$ cat config.mk
export PLATFORM = ihp-sg13g2
export DESIGN_NAME = alu_seq
export DESIGN_NICKNAME = d
export VERILOG_FILES = /design/src/rtl/alu_seq.sv
export SDC_FILE = /design/constraint.sdc
export NUM_CORES = 1
export LEC_CHECK = 0
export ABC_AREA = 1
export BUFFER_PORTS_ARGS = -buffer_cell sg13g2_buf_2
export CORE_ASPECT_RATIO = 1.1
export CORE_UTILIZATION = 59
export CTS_CLUSTER_SIZE = 4
export DETAILED_ROUTE_END_ITERATION = 12
export HOLD_SLACK_MARGIN = 0.1
export PLACE_DENSITY = 0.82
export SKIP_CTS_REPAIR_TIMING = 1
export SYNTH_ARGS = -nofsm -noshare
export SYNTH_HDL_FRONTEND = slang
export SYNTH_SLANG_ARGS = --single-unit
$ cat constraint.sdc
create_clock -name clk -period 2 [get_ports clk]
set_clock_uncertainty 0.15 [all_clocks]
set_input_delay 0.3 -clock clk [delete_from_list [all_inputs] [get_ports clk]]
set_output_delay 0.3 -clock clk [all_outputs]
set_load 0.02 [all_outputs]
$ cat src/rtl/alu_seq.sv
// -----------------------------------------------------------------------------
// alu_seq -- handshaked, registered ALU with a multi-cycle multiply engine.
//
// Sits between the operand register file and the writeback stage. A command
// (op_a, op_b, op_sel) is taken when in_valid && in_ready. Logic/add/sub
// results appear one cycle after acceptance. Multiply (and divide, when built
// in) iterates one bit per cycle in a shift-add / restoring-subtract engine,
// which gives WIDTH+1 cycles of latency.
//
// Optional feature: define ALU_SEQ_DIV_EN to enable opcode 110 as unsigned
// restoring division. Without the macro, 110 behaves as a reserved opcode.
//
// Parameters:
//   WIDTH      operand width, 4..32; result is 2*WIDTH bits
//
// Ports:
//   clk        system clock, rising edge
//   rst        asynchronous, active-high reset
//   in_valid   command presented
//   in_ready   command can be accepted this cycle
//   op_a/op_b  unsigned operands
//   op_sel     000 add, 001 sub, 010 and, 011 or, 100 mul, 101 xor,
//              110 div (or reserved), 111 reserved
//   out_valid  result and flags valid
//   out_ready  downstream accepts the result
//   result     2*WIDTH-bit result, zero-extended for narrow ops
//   zero_flag  result == 0 over all 2*WIDTH bits
//   carry_flag add carry-out / sub borrow
//   err_flag   reserved opcode or divide by zero
//   busy       multi-cycle operation in progress
// -----------------------------------------------------------------------------
module alu_seq #(
   parameter int WIDTH = 8
) (
   input  logic               clk,
   input  logic               rst,
   input  logic               in_valid,
   output logic               in_ready,
   input  logic [WIDTH-1:0]   op_a,
   input  logic [WIDTH-1:0]   op_b,
   input  logic [2:0]         op_sel,
   output logic               out_valid,
   input  logic               out_ready,
   output logic [2*WIDTH-1:0] result,
   output logic               zero_flag,
   output logic               carry_flag,
   output logic               err_flag,
   output logic               busy
);

   localparam int CW = (WIDTH > 1) ? $clog2(WIDTH) : 1;
   localparam logic [CW-1:0] LAST_STEP = CW'(WIDTH - 1);

   localparam logic [2:0] OP_ADD = 3'b000;
   localparam logic [2:0] OP_SUB = 3'b001;
   localparam logic [2:0] OP_AND = 3'b010;
   localparam logic [2:0] OP_OR  = 3'b011;
   localparam logic [2:0] OP_MUL = 3'b100;
   localparam logic [2:0] OP_XOR = 3'b101;
`ifdef ALU_SEQ_DIV_EN
   localparam logic [2:0] OP_DIV = 3'b110;
`endif

   typedef enum logic [1:0] {
      IDLE = 2'd0,
      EXEC = 2'd1,
      DONE = 2'd2
   } state_t;

   state_t             state, state_n;
   logic [CW-1:0]      cnt;
   // Engine registers: hi/lo hold partial product (mul) or remainder/quotient
   // (div); m holds the multiplicand or divisor.
   logic [WIDTH-1:0]   work_hi, work_lo, work_m;
   logic [WIDTH-1:0]   step_hi, step_lo;
   logic [WIDTH:0]     mul_sum;
   logic [WIDTH:0]     sum_ab;
   logic [2*WIDTH-1:0] sc_result;
   logic               sc_carry, sc_err, is_multi;
   logic               accept, last;
`ifdef ALU_SEQ_DIV_EN
   logic               is_div;
   logic [WIDTH:0]     div_shift;
   logic               div_ge;
`endif

   assign in_ready  = (state == IDLE) || (state == DONE && out_ready);
   assign out_valid = (state == DONE);
   assign busy      = (state == EXEC);
   assign accept    = in_valid && in_ready;
   assign last      = (cnt == LAST_STEP);
   assign sum_ab    = {1'b0, op_a} + {1'b0, op_b};

   // Single-cycle result decode, evaluated on the operands being accepted.
   always_comb begin
      // NOTE: every output of a combinational block gets a default first so
      // no path leaves it unassigned and no latch is inferred.
      sc_result = '0;
      sc_carry  = 1'b0;
      sc_err    = 1'b0;
      is_multi  = 1'b0;
      case (op_sel)
         OP_ADD: begin
            sc_result = {{(WIDTH-1){1'b0}}, sum_ab};
            sc_carry  = sum_ab[WIDTH];
         end
         OP_SUB: begin
            sc_result = {{WIDTH{1'b0}}, op_a - op_b};
            sc_carry  = (op_a < op_b);
         end
         OP_AND: sc_result = {{WIDTH{1'b0}}, op_a & op_b};
         OP_OR:  sc_result = {{WIDTH{1'b0}}, op_a | op_b};
         OP_XOR: sc_result = {{WIDTH{1'b0}}, op_a ^ op_b};
         OP_MUL: is_multi  = 1'b1;
`ifdef ALU_SEQ_DIV_EN
         OP_DIV: begin
            // Divide by zero skips the engine and reports immediately.
            if (op_b == '0) begin
               sc_result = '1;
               sc_err    = 1'b1;
            end else begin
               is_multi  = 1'b1;
            end
         end
`endif
         default: sc_err = 1'b1;
      endcase
   end

   // One iteration of the multi-cycle engine.
   always_comb begin
      // Shift-add: conditionally add the multiplicand to the upper half, then
      // shift the {hi, lo} pair right; the multiplier drains out of lo.
      mul_sum = {1'b0, work_hi} + {1'b0, (work_lo[0] ? work_m : '0)};
      step_hi = mul_sum[WIDTH:1];
      step_lo = {mul_sum[0], work_lo[WIDTH-1:1]};
`ifdef ALU_SEQ_DIV_EN
      // Restoring division: shift the next dividend bit into the remainder
      // and subtract the divisor only if it fits. The remainder stays below
      // the divisor, so WIDTH bits suffice after the subtract.
      div_shift = {work_hi, work_lo[WIDTH-1]};
      div_ge    = (div_shift >= {1'b0, work_m});
      if (is_div) begin
         step_hi = div_ge ? (div_shift[WIDTH-1:0] - work_m) : div_shift[WIDTH-1:0];
         step_lo = {work_lo[WIDTH-2:0], div_ge};
      end
`endif
   end

   // Next-state logic.
   always_comb begin
      state_n = state;
      if (accept) begin
         state_n = is_multi ? EXEC : DONE;
      end else begin
         case (state)
            EXEC:    if (last) state_n = DONE;
            DONE:    if (out_ready) state_n = IDLE;
            default: state_n = state;
         endcase
      end
   end

   always_ff @(posedge clk or posedge rst) begin
      if (rst) begin
         // NOTE: sequential state is written with non-blocking assignments so
         // every register samples values from before the clock edge.
         state      <= IDLE;
         cnt        <= '0;
         work_hi    <= '0;
         work_lo    <= '0;
         work_m     <= '0;
         result     <= '0;
         zero_flag  <= 1'b0;
         carry_flag <= 1'b0;
         err_flag   <= 1'b0;
`ifdef ALU_SEQ_DIV_EN
         is_div     <= 1'b0;
`endif
      end else begin
         state <= state_n;
         if (accept) begin
            if (is_multi) begin
               work_hi <= '0;
               work_lo <= op_a;
               work_m  <= op_b;
               cnt     <= '0;
`ifdef ALU_SEQ_DIV_EN
               is_div  <= (op_sel == OP_DIV);
`endif
            end else begin
               result     <= sc_result;
               zero_flag  <= (sc_result == '0);
               carry_flag <= sc_carry;
               err_flag   <= sc_err;
            end
         end else if (state == EXEC) begin
            work_hi <= step_hi;
            work_lo <= step_lo;
            cnt     <= cnt + CW'(1);
            // Flags are derived from the value being written, not the
            // previously held result.
            if (last) begin
               result     <= {step_hi, step_lo};
               zero_flag  <= ({step_hi, step_lo} == '0);
               carry_flag <= 1'b0;
               err_flag   <= 1'b0;
            end
         end
      end
   end

endmodule

==> results of run 1 <==
-- per-layer routing --
metal | vias to the layer above | share of wire | global-route usage
Metal4 | 0 | 0.048 | 0
Metal2 | 1301 | 0.56 | 0.225
Metal1 | 1611 | - | -
Metal5 | - | 0 | 0
Metal3 | 86 | 0.39 | 0.121
-- critical path: stages, from the launching register on --
cell	delay (ns)
dfrbpq_1	0.24
nand3_1	0.16
o21ai_1	0.17
nand2_1	0.08
o21ai_1	0.10
xor2_1	0.13
nor3_1	0.10
nor2b_1	0.13
nand2_1	0.09
nor4_1	0.18
nor2_1	0.07
a21oi_1	0.07
-- where the power goes --
| group | internal, mW | total (mW) | switching (mW) |
|---|---|---|---|
| clock | 0.165 | 0.363 | 0.197 |
| sequential | 1.76 | 1.90 | 0.142 |
| combinational | 0.356 | 0.904 | 0.548 |
-- logic make-up (layout without fill, tap and decap cells) --
kind of cell | count (synthesis) | count (layout)
xor gates and xnor gates | 10 | 10
DFF | 48 | 48
and+or+nand+nor | 232 | 232
muxes | 5 | 5
buffers and inverters | 68 | 139
AOI/OAI and AO/OA | 79 | 79
-- synthesized netlist by cell type --
| master | count |
|---|---|
| a21o_1 | 4 |
| a21oi_1 | 33 |
| a221oi_1 | 1 |
| a22oi_1 | 7 |
| and3_1 | 3 |
| buf_1 | 8 |
| buf_2 | 4 |
| dfrbpq_1 | 48 |
| inv_1 | 56 |
| mux2_1 | 5 |
| nand2_1 | 85 |
| nand2_2 | 23 |
| nand2b_1 | 4 |
| nand3_1 | 28 |
| nand3b_1 | 4 |
| nand4_1 | 1 |
| nor2_1 | 61 |
| nor2b_1 | 9 |
| nor3_1 | 10 |
| nor4_1 | 4 |
| o21ai_1 | 34 |
| xnor2_1 | 6 |
| xor2_1 | 4 |
-- per-stage QoR --
stage	worst slack, ns	hold slack, ns	instances
after floorplan	0.361	0.118	442
after global placement	0.153	0.131	504
after detailed placement	0.0340	0.132	504
after CTS	0.184	0.130	513
after global routing	0.0372	0.111	513
final	0.193	0.134	513
-- how the worst max path moves through the flow --
stage	start	slack [ns]	end	cells after the start
finish	work_lo[0]	0.19	zero_flag	11
global route	work_lo[0]	0.04	zero_flag	11
CTS	work_lo[0]	0.18	zero_flag	11
detailed placement	op_b[0]	0.03	result[7]	20
global placement	op_b[0]	0.15	result[7]	20
floorplan	op_a[0]	0.36	result[7]	19
-- sequential cells by signal, summed over array words and instances, names as in the netlist --
name	cells
carry_flag	1
cnt	3
err_flag	1
result	16
state	2
work_hi	8
work_lo	8
work_m	8
zero_flag	1
-- cell type report --
type / count / area, µm² / area share
clock buffers: 9 / 131 / 0.0207
inverters: 56 / 305 / 0.0482
multi-input cells: 326 / 2900 / 0.459
flip-flops and latches: 48 / 2350 / 0.372
repair buffers: 74 / 633 / 0.100
==> results.yml, run 1 <==
critical_path:
  regToRegSetupSlack_ns: 0.19
  startpoint_type: "flop"
  crit_required_ns: 1.96
  reg2reg_depth: 11
  crit_fanout: 7
  arrival_ns: 1.77
  worstReg2RegStart: "work_lo[0]"
  crit_type: "reg2reg"
  cp-end-kind: "flop"
  timing.rr.end: "zero_flag"
floorplanning:
  core_area_mm2: 0.00910
  rows: 26
  initial_core_util: 0.621
  dieArea_mm2: 0.0177
  ios: 45
  die_y_um: 138
  die-width_um: 128
  taps: 0
timing:
  slew_violations: 0
  worst_pin_slew_ns: 0.392
  drv_fanout: 0
  setup_viol: 0
  fin_tns_setup_ns: 0
  hold_viol: 0
  rsz0062_at_grt: "false"
  relSlewSlack: 0.844
  finalCriticalPeriod_ns: 1.81
  max_freq_ghz: 0.554
  fin_crit_sh: 0.903
synth:
  yosys_warnings: 1
  synth_cell_type_count: 23
  synth_nets: 465
  yosys.area_share.simple: 0.339
  synth_area_per_cell_um2: 12.8
  ys_seq_area_frac: 0.416
  synth_top_cell_by_area: "dfrbpq_1"
  syn_inst: 442
  ys_ff_latch: 48
  synth_top_area_share: 0.416
  synth_xor_area_frac: 0.0257
  netlist_area_mm2: 0.00565
  synth_compound_area_frac: 0.133
  synth.top_cells.by_area: "dfrbpq_1, nand2_1, nor2_1, o21ai_1, inv_1"
  synth_comb_area_leader: "simple AND/OR/NAND/NOR gates"
  muxShareOfSynthArea: 0.0161
place:
  dpl.hpwl_um: 8970
  placed_area_mm2: 0.00619
  gp_congestion: 0.513
  numPortBuffers: 44
final_layout:
  drive_gt1_frac: 0.160
  most-common-layout-cells: "nand2_1, nor2_1, inv_1, buf_2, dfrbpq_1"
  stdcell_area_mm2: 0.00632
  fin_nets: 538
  fill_cells: 482
  syn_to_final_growth_pct: 11.8
  mostFrequentLayoutCell: "nand2_1"
  fin_util: 0.694
  num_antenna_cells: 0
route:
  wl_metal3_um: 4180
  drt_iter0_markers: 193
  drc: 0
  wl_metal4_um: 517
  wl_metal2_um: 5980
  wl_per_cell_um: 20.8
  vias: 2998
  dr.pass1.iters: 4
  postRouteAntennaNets: 0
  wl_um: 10700
  vias_per_cell: 5.84
clocking:
  clk_latency_ns: 0.23
  cts_made_buffers: 9
  root_buffer: "buf_4"
  clock_path_buffers: 2
  cts.sinks: 48
  clk_pin_slew_ns: 0.05
  cts_htree_levels: 3
  cts_tree: "built"
global_routing:
  groute.usage.overall: 0.0840
  grt_max_degree: 9
  grt_pass1_vias: 2839
  grt_first_pass_wirelength_um: 16800
  grt_overflow: 0
  antenna_found_initial: 0
worst_hold_path:
  worstHoldEndpoint: "work_m[4]"
  hold_start: "op_b[4]"
  hp-class: "in2reg"
  min_path_cells: 3
flow_run:
  maxCapViolCount: 0
outcome:
  status: "complete, no violations"
power_and_ir_drop:
  ir_worst_vdd_uv: 3200
  p_per_area_mw_per_mm2: 502
  power.leakage_nw: 202
  power_mw: 3.17
No activity file was read; power rests on OpenSTA's default activity.
==> run 2: changes to the inputs <==
- CTS_CLUSTER_SIZE: 4 -> default
- REMOVE_ABC_BUFFERS: default -> 1
==> results.yml, run 2 (same netlist as run 1, synthesis figures left out) <==
floorplanning:
  initial_core_util: 0.621
  taps: 0
  core_area_mm2: 0.00910
  die-width_um: 128
  die_y_um: 138
  ios: 45
  rows: 26
  dieArea_mm2: 0.0177
outcome:
  status: "complete, no violations"
clocking:
  clk_latency_ns: 0.23
  cts_tree: "built"
  clock_path_buffers: 2
  cts_made_buffers: 9
  root_buffer: "buf_4"
  cts.sinks: 48
  clk_pin_slew_ns: 0.05
  cts_htree_levels: 3
final_layout:
  fill_cells: 450
  drive_gt1_frac: 0.154
  syn_to_final_growth_pct: 12.6
  top_register: "result"
  fin_util: 0.699
  mostFrequentLayoutCell: "nand2_1"
  fin_nets: 544
  largest_reg_flops: 16
  most-common-layout-cells: "nand2_1, nor2_1, inv_1, dfrbpq_1, buf_2"
  num_antenna_cells: 0
route:
  dr.pass1.iters: 4
  wl_metal4_um: 477
  highest_layer: "Metal4"
  drc: 0
  wl_metal3_um: 4250
  wl_per_cell_um: 20.4
  vias: 3044
  wl_um: 10600
  vias_per_cell: 5.87
  drt_iter0_markers: 142
  postRouteAntennaNets: 0
  wl_metal2_um: 5880
worst_hold_path:
  hp-class: "in2reg"
timing:
  hold_viol: 0
  rsz0062_at_grt: "false"
  relSlewSlack: 0.848
  max_freq_ghz: 0.553
  fin_tns_setup_ns: 0
  slew_violations: 0
  setup_ws_ns: 0.190
  worst_pin_slew_ns: 0.380
  fin_crit_sh: 0.905
  setup_viol: 0
  finalCriticalPeriod_ns: 1.81
  drv_fanout: 0
flow_run:
  maxCapViolCount: 0
place:
  gp_congestion: 0.493
  pre_cts_slack_ns: 0.0429
  numPortBuffers: 44
  dpl.hpwl_um: 8730
critical_path:
  crit_type: "reg2reg"
  crit_fanout: 7
  cp-end-kind: "flop"
  crit_required_ns: 1.95
  startpoint_type: "flop"
  arrival_ns: 1.76
global_routing:
  groute.usage.overall: 0.0862
  antenna_found_initial: 0
  grt_first_pass_wirelength_um: 17400
  grt_overflow: 0
  grt_max_degree: 9
  grt_pass1_vias: 2895
power_and_ir_drop:
  power.leakage_nw: 203
  p_per_area_mw_per_mm2: 499
  ir_worst_vdd_uv: 3320
  power_mw: 3.17
run 2: cell types whose count changed in the layout (fill, tap and decap cells not counted), sizes merged:
cell / change
dlygate4sd3: +1
buf: +5
run 2: path summary, 6_finish.rpt:
path | startpoint | end | slack [ns] | depth (start not counted)
worst min register to register | result[6] | result[6] | 0.15 | 2
min in group asynchronous | rst | cnt[2] | 0.23 | 2
worst max register to register | work_lo[0] | work_hi[7] | 0.19 | 16
worst max-delay path | work_lo[0] | work_hi[7] | 0.19 | 16
worst min-delay path | op_b[5] | work_m[5] | 0.13 | 3
max in group asynchronous | rst | result[2] | 1.00 | 4
run 2: report_power, final:
| part | switching [mW] | total [mW] | internal (mW) |
|---|---|---|---|
| logic | 0.544 | 0.900 | 0.356 |
| clock network | 0.199 | 0.364 | 0.165 |
| registers | 0.147 | 1.91 | 1.76 |
run 2: final cells by class:
cell class | count | area (µm²) | share of cell area
repair buffers | 80 | 677 | 0.106
inverters | 56 | 305 | 0.0479
flip-flops and latches | 48 | 2350 | 0.369
clock buffers | 9 | 131 | 0.0205
multi-input cells | 326 | 2900 | 0.456
run 2: per-stage QoR:
step | hold slack [ns] | instances | instance area, µm²
3_3_place_gp | 0.124 | 507 | 6200
4_1_cts | 0.121 | 516 | 6330
5_1_grt | 0.124 | 519 | 6360
2_1_floorplan | 0.118 | 430 | 5560
3_5_place_dp | 0.135 | 507 | 6200
6_report | 0.134 | 519 | 6360
run 2: worst max-delay path: stages (launching register included):
cell      delay, ns
dfrbpq_1       0.25
nand3_1        0.15
o21ai_1        0.17
nand2_1        0.08
o21ai_1        0.09
nand2_2        0.08
nand2_2        0.05
nand2_2        0.05
nand2_2        0.05
nand2_2        0.04
o21ai_1        0.08
nand2_2        0.08
o21ai_1        0.08
nand2_2        0.08
nand2_2        0.04
nand2_2        0.05
o21ai_1        0.11
run 2: metal layers:
layer,vias up,global-route usage
Metal1,1621,-
Metal2,1332,0.235
Metal3,91,0.121
Metal4,0,0
Metal5,-,0
==> run 3: changes to the inputs <==
- GPL_ROUTABILITY_DRIVEN: default -> 0
- SETUP_SLACK_MARGIN: default -> 0.5
==> results.yml, run 3 (same netlist as run 1, synthesis figures left out) <==
power_and_ir_drop:
  p_per_area_mw_per_mm2: 481
  power.leakage_nw: 186
  power_mw: 3.27
  ir_worst_vdd_uv: 3380
global_routing:
  antenna_found_initial: 0
  groute.usage.overall: 0.0862
  grt_max_degree: 9
  grt_pass1_vias: 2895
  grt_first_pass_wirelength_um: 17400
  grt.busiest_layer: "Metal2"
  use_metal4: 0
  grt_overflow: 0
  globalRoutemetal2Util: 0.235
  use_metal3: 0.121
critical_path:
  crit_top_cell: "nand2_2"
  crit_required_ns: 1.95
  arrival_ns: 1.71
  regToRegSetupSlack_ns: 0.24
  cp-startpoint: "work_lo[0]"
  startpoint_type: "flop"
  crit_fanout: 7
  slowest_delay_ns: 0.22
  worstReg2RegStart: "work_lo[0]"
  crit_type: "reg2reg"
  crit_path_top_delay_cell: "dfrbpq_2"
  cp-end-kind: "flop"
  crit_chain: "nand3_1 > o21ai_1 > nand2_1 > o21ai_1 > nand2_2 > nand2_2 > nand2_2 > nand2_2 > nand2_2 > o21ai_1 > nand2_2 > o21ai_1 > nand2_2 > nand2_2 > nand2_2 > o21ai_1"
place:
  pre_cts_slack_ns: 0.0429
  dpl.cell_count: 507
  placed_area_mm2: 0.00620
  dpl.hpwl_um: 8730
  numPortBuffers: 44
final_layout:
  most-common-layout-cells: "nand2_1, inv_1, nor2_1, buf_1, buf_2"
  drive_gt1_frac: 0.229
  mostFrequentLayoutCell: "nand2_1"
  syn_to_final_growth_pct: 20.4
  stdcell_area_mm2: 0.00680
  top_register: "result"
  num_antenna_cells: 0
  fill_cells: 421
  largest_reg_flops: 16
  fin_util: 0.747
  fin_cells: 545
  fin_nets: 570
floorplanning:
  die-width_um: 128
  initial_core_util: 0.621
  dieArea_mm2: 0.0177
  taps: 0
  die_y_um: 138
  core_area_mm2: 0.00910
  rows: 26
  ios: 45
timing:
  hold_viol: 0
  slew_violations: 0
  worst_hold_slack_ns: 0.142
  fin_crit_sh: 0.881
  relSlewSlack: 0.837
  fin_tns_setup_ns: 0
  rsz0062_at_grt: "true"
  setup_ws_ns: 0.237
  max_freq_ghz: 0.567
  finalCriticalPeriod_ns: 1.76
  setup_viol: 0
  drv_fanout: 0
  worst_pin_slew_ns: 0.408
route:
  vias_per_cell: 6.07
  postRouteAntennaNets: 0
  wl_um: 11900
  drc: 0
  drt_iter0_markers: 255
  dr.pass1.iters: 4
  vias: 3306
  wl_per_cell_um: 21.8
clocking:
  cts_made_buffers: 9
  cts_htree_levels: 3
  clk_pin_slew_ns: 0.05
  cts.sinks: 48
  root_buffer: "buf_4"
  clock_path_buffers: 2
  clk_latency_ns: 0.23
  cts_tree: "built"
outcome:
  status: "complete, no violations"
worst_hold_path:
  hold_start: "op_b[1]"
  hp-class: "in2reg"
flow_run:
  maxCapViolCount: 0
-- run 3: cell types whose count changed in the layout (fill, tap and decap cells not counted), sizes merged --
cell	previous run	this run
dlygate4sd3	1	0
buf	88	115
-- run 3: worst max-delay path: cells and delay by family, from the launching register on --
family             cells  cell delay, ns
AOI/OAI and AO/OA      5            0.52
DFF                    1            0.22
and+or+nand+nor       11            0.75
-- run 3: path summary, 6_finish.rpt --
| check | endpoint | depth (start not counted) |
|---|---|---|
| setup / recovery | work_hi[7] | 16 |
| hold / removal | work_m[1] | 3 |
| setup reg to reg | work_hi[7] | 16 |
| hold reg to reg | result[6] | 2 |
| max in group asynchronous | zero_flag | 4 |
| min in group asynchronous | cnt[2] | 2 |
-- run 3: power by group --
part	internal, mW	total [mW]	switching (mW)
clock network	0.165	0.364	0.198
logic	0.399	0.992	0.592
registers	1.77	1.92	0.150
total	2.33	3.27	0.941
-- run 3: layer usage --
layer / up-vias / wire length, µm
Metal2: 1490 / 6580
Metal1: 1674 / -
Metal4: 0 / 783
Metal3: 142 / 4510
Metal5: - / 0
-- run 3: cell type report --
class                           instances  area, µm²  area share
Sequential cell                        48       2360       0.347
Timing Repair Buffer                  106        962       0.141
Clock buffer                            9        131      0.0192
Multi-Input combinational cell        326       3040       0.447
Inverter                               56        310      0.0456
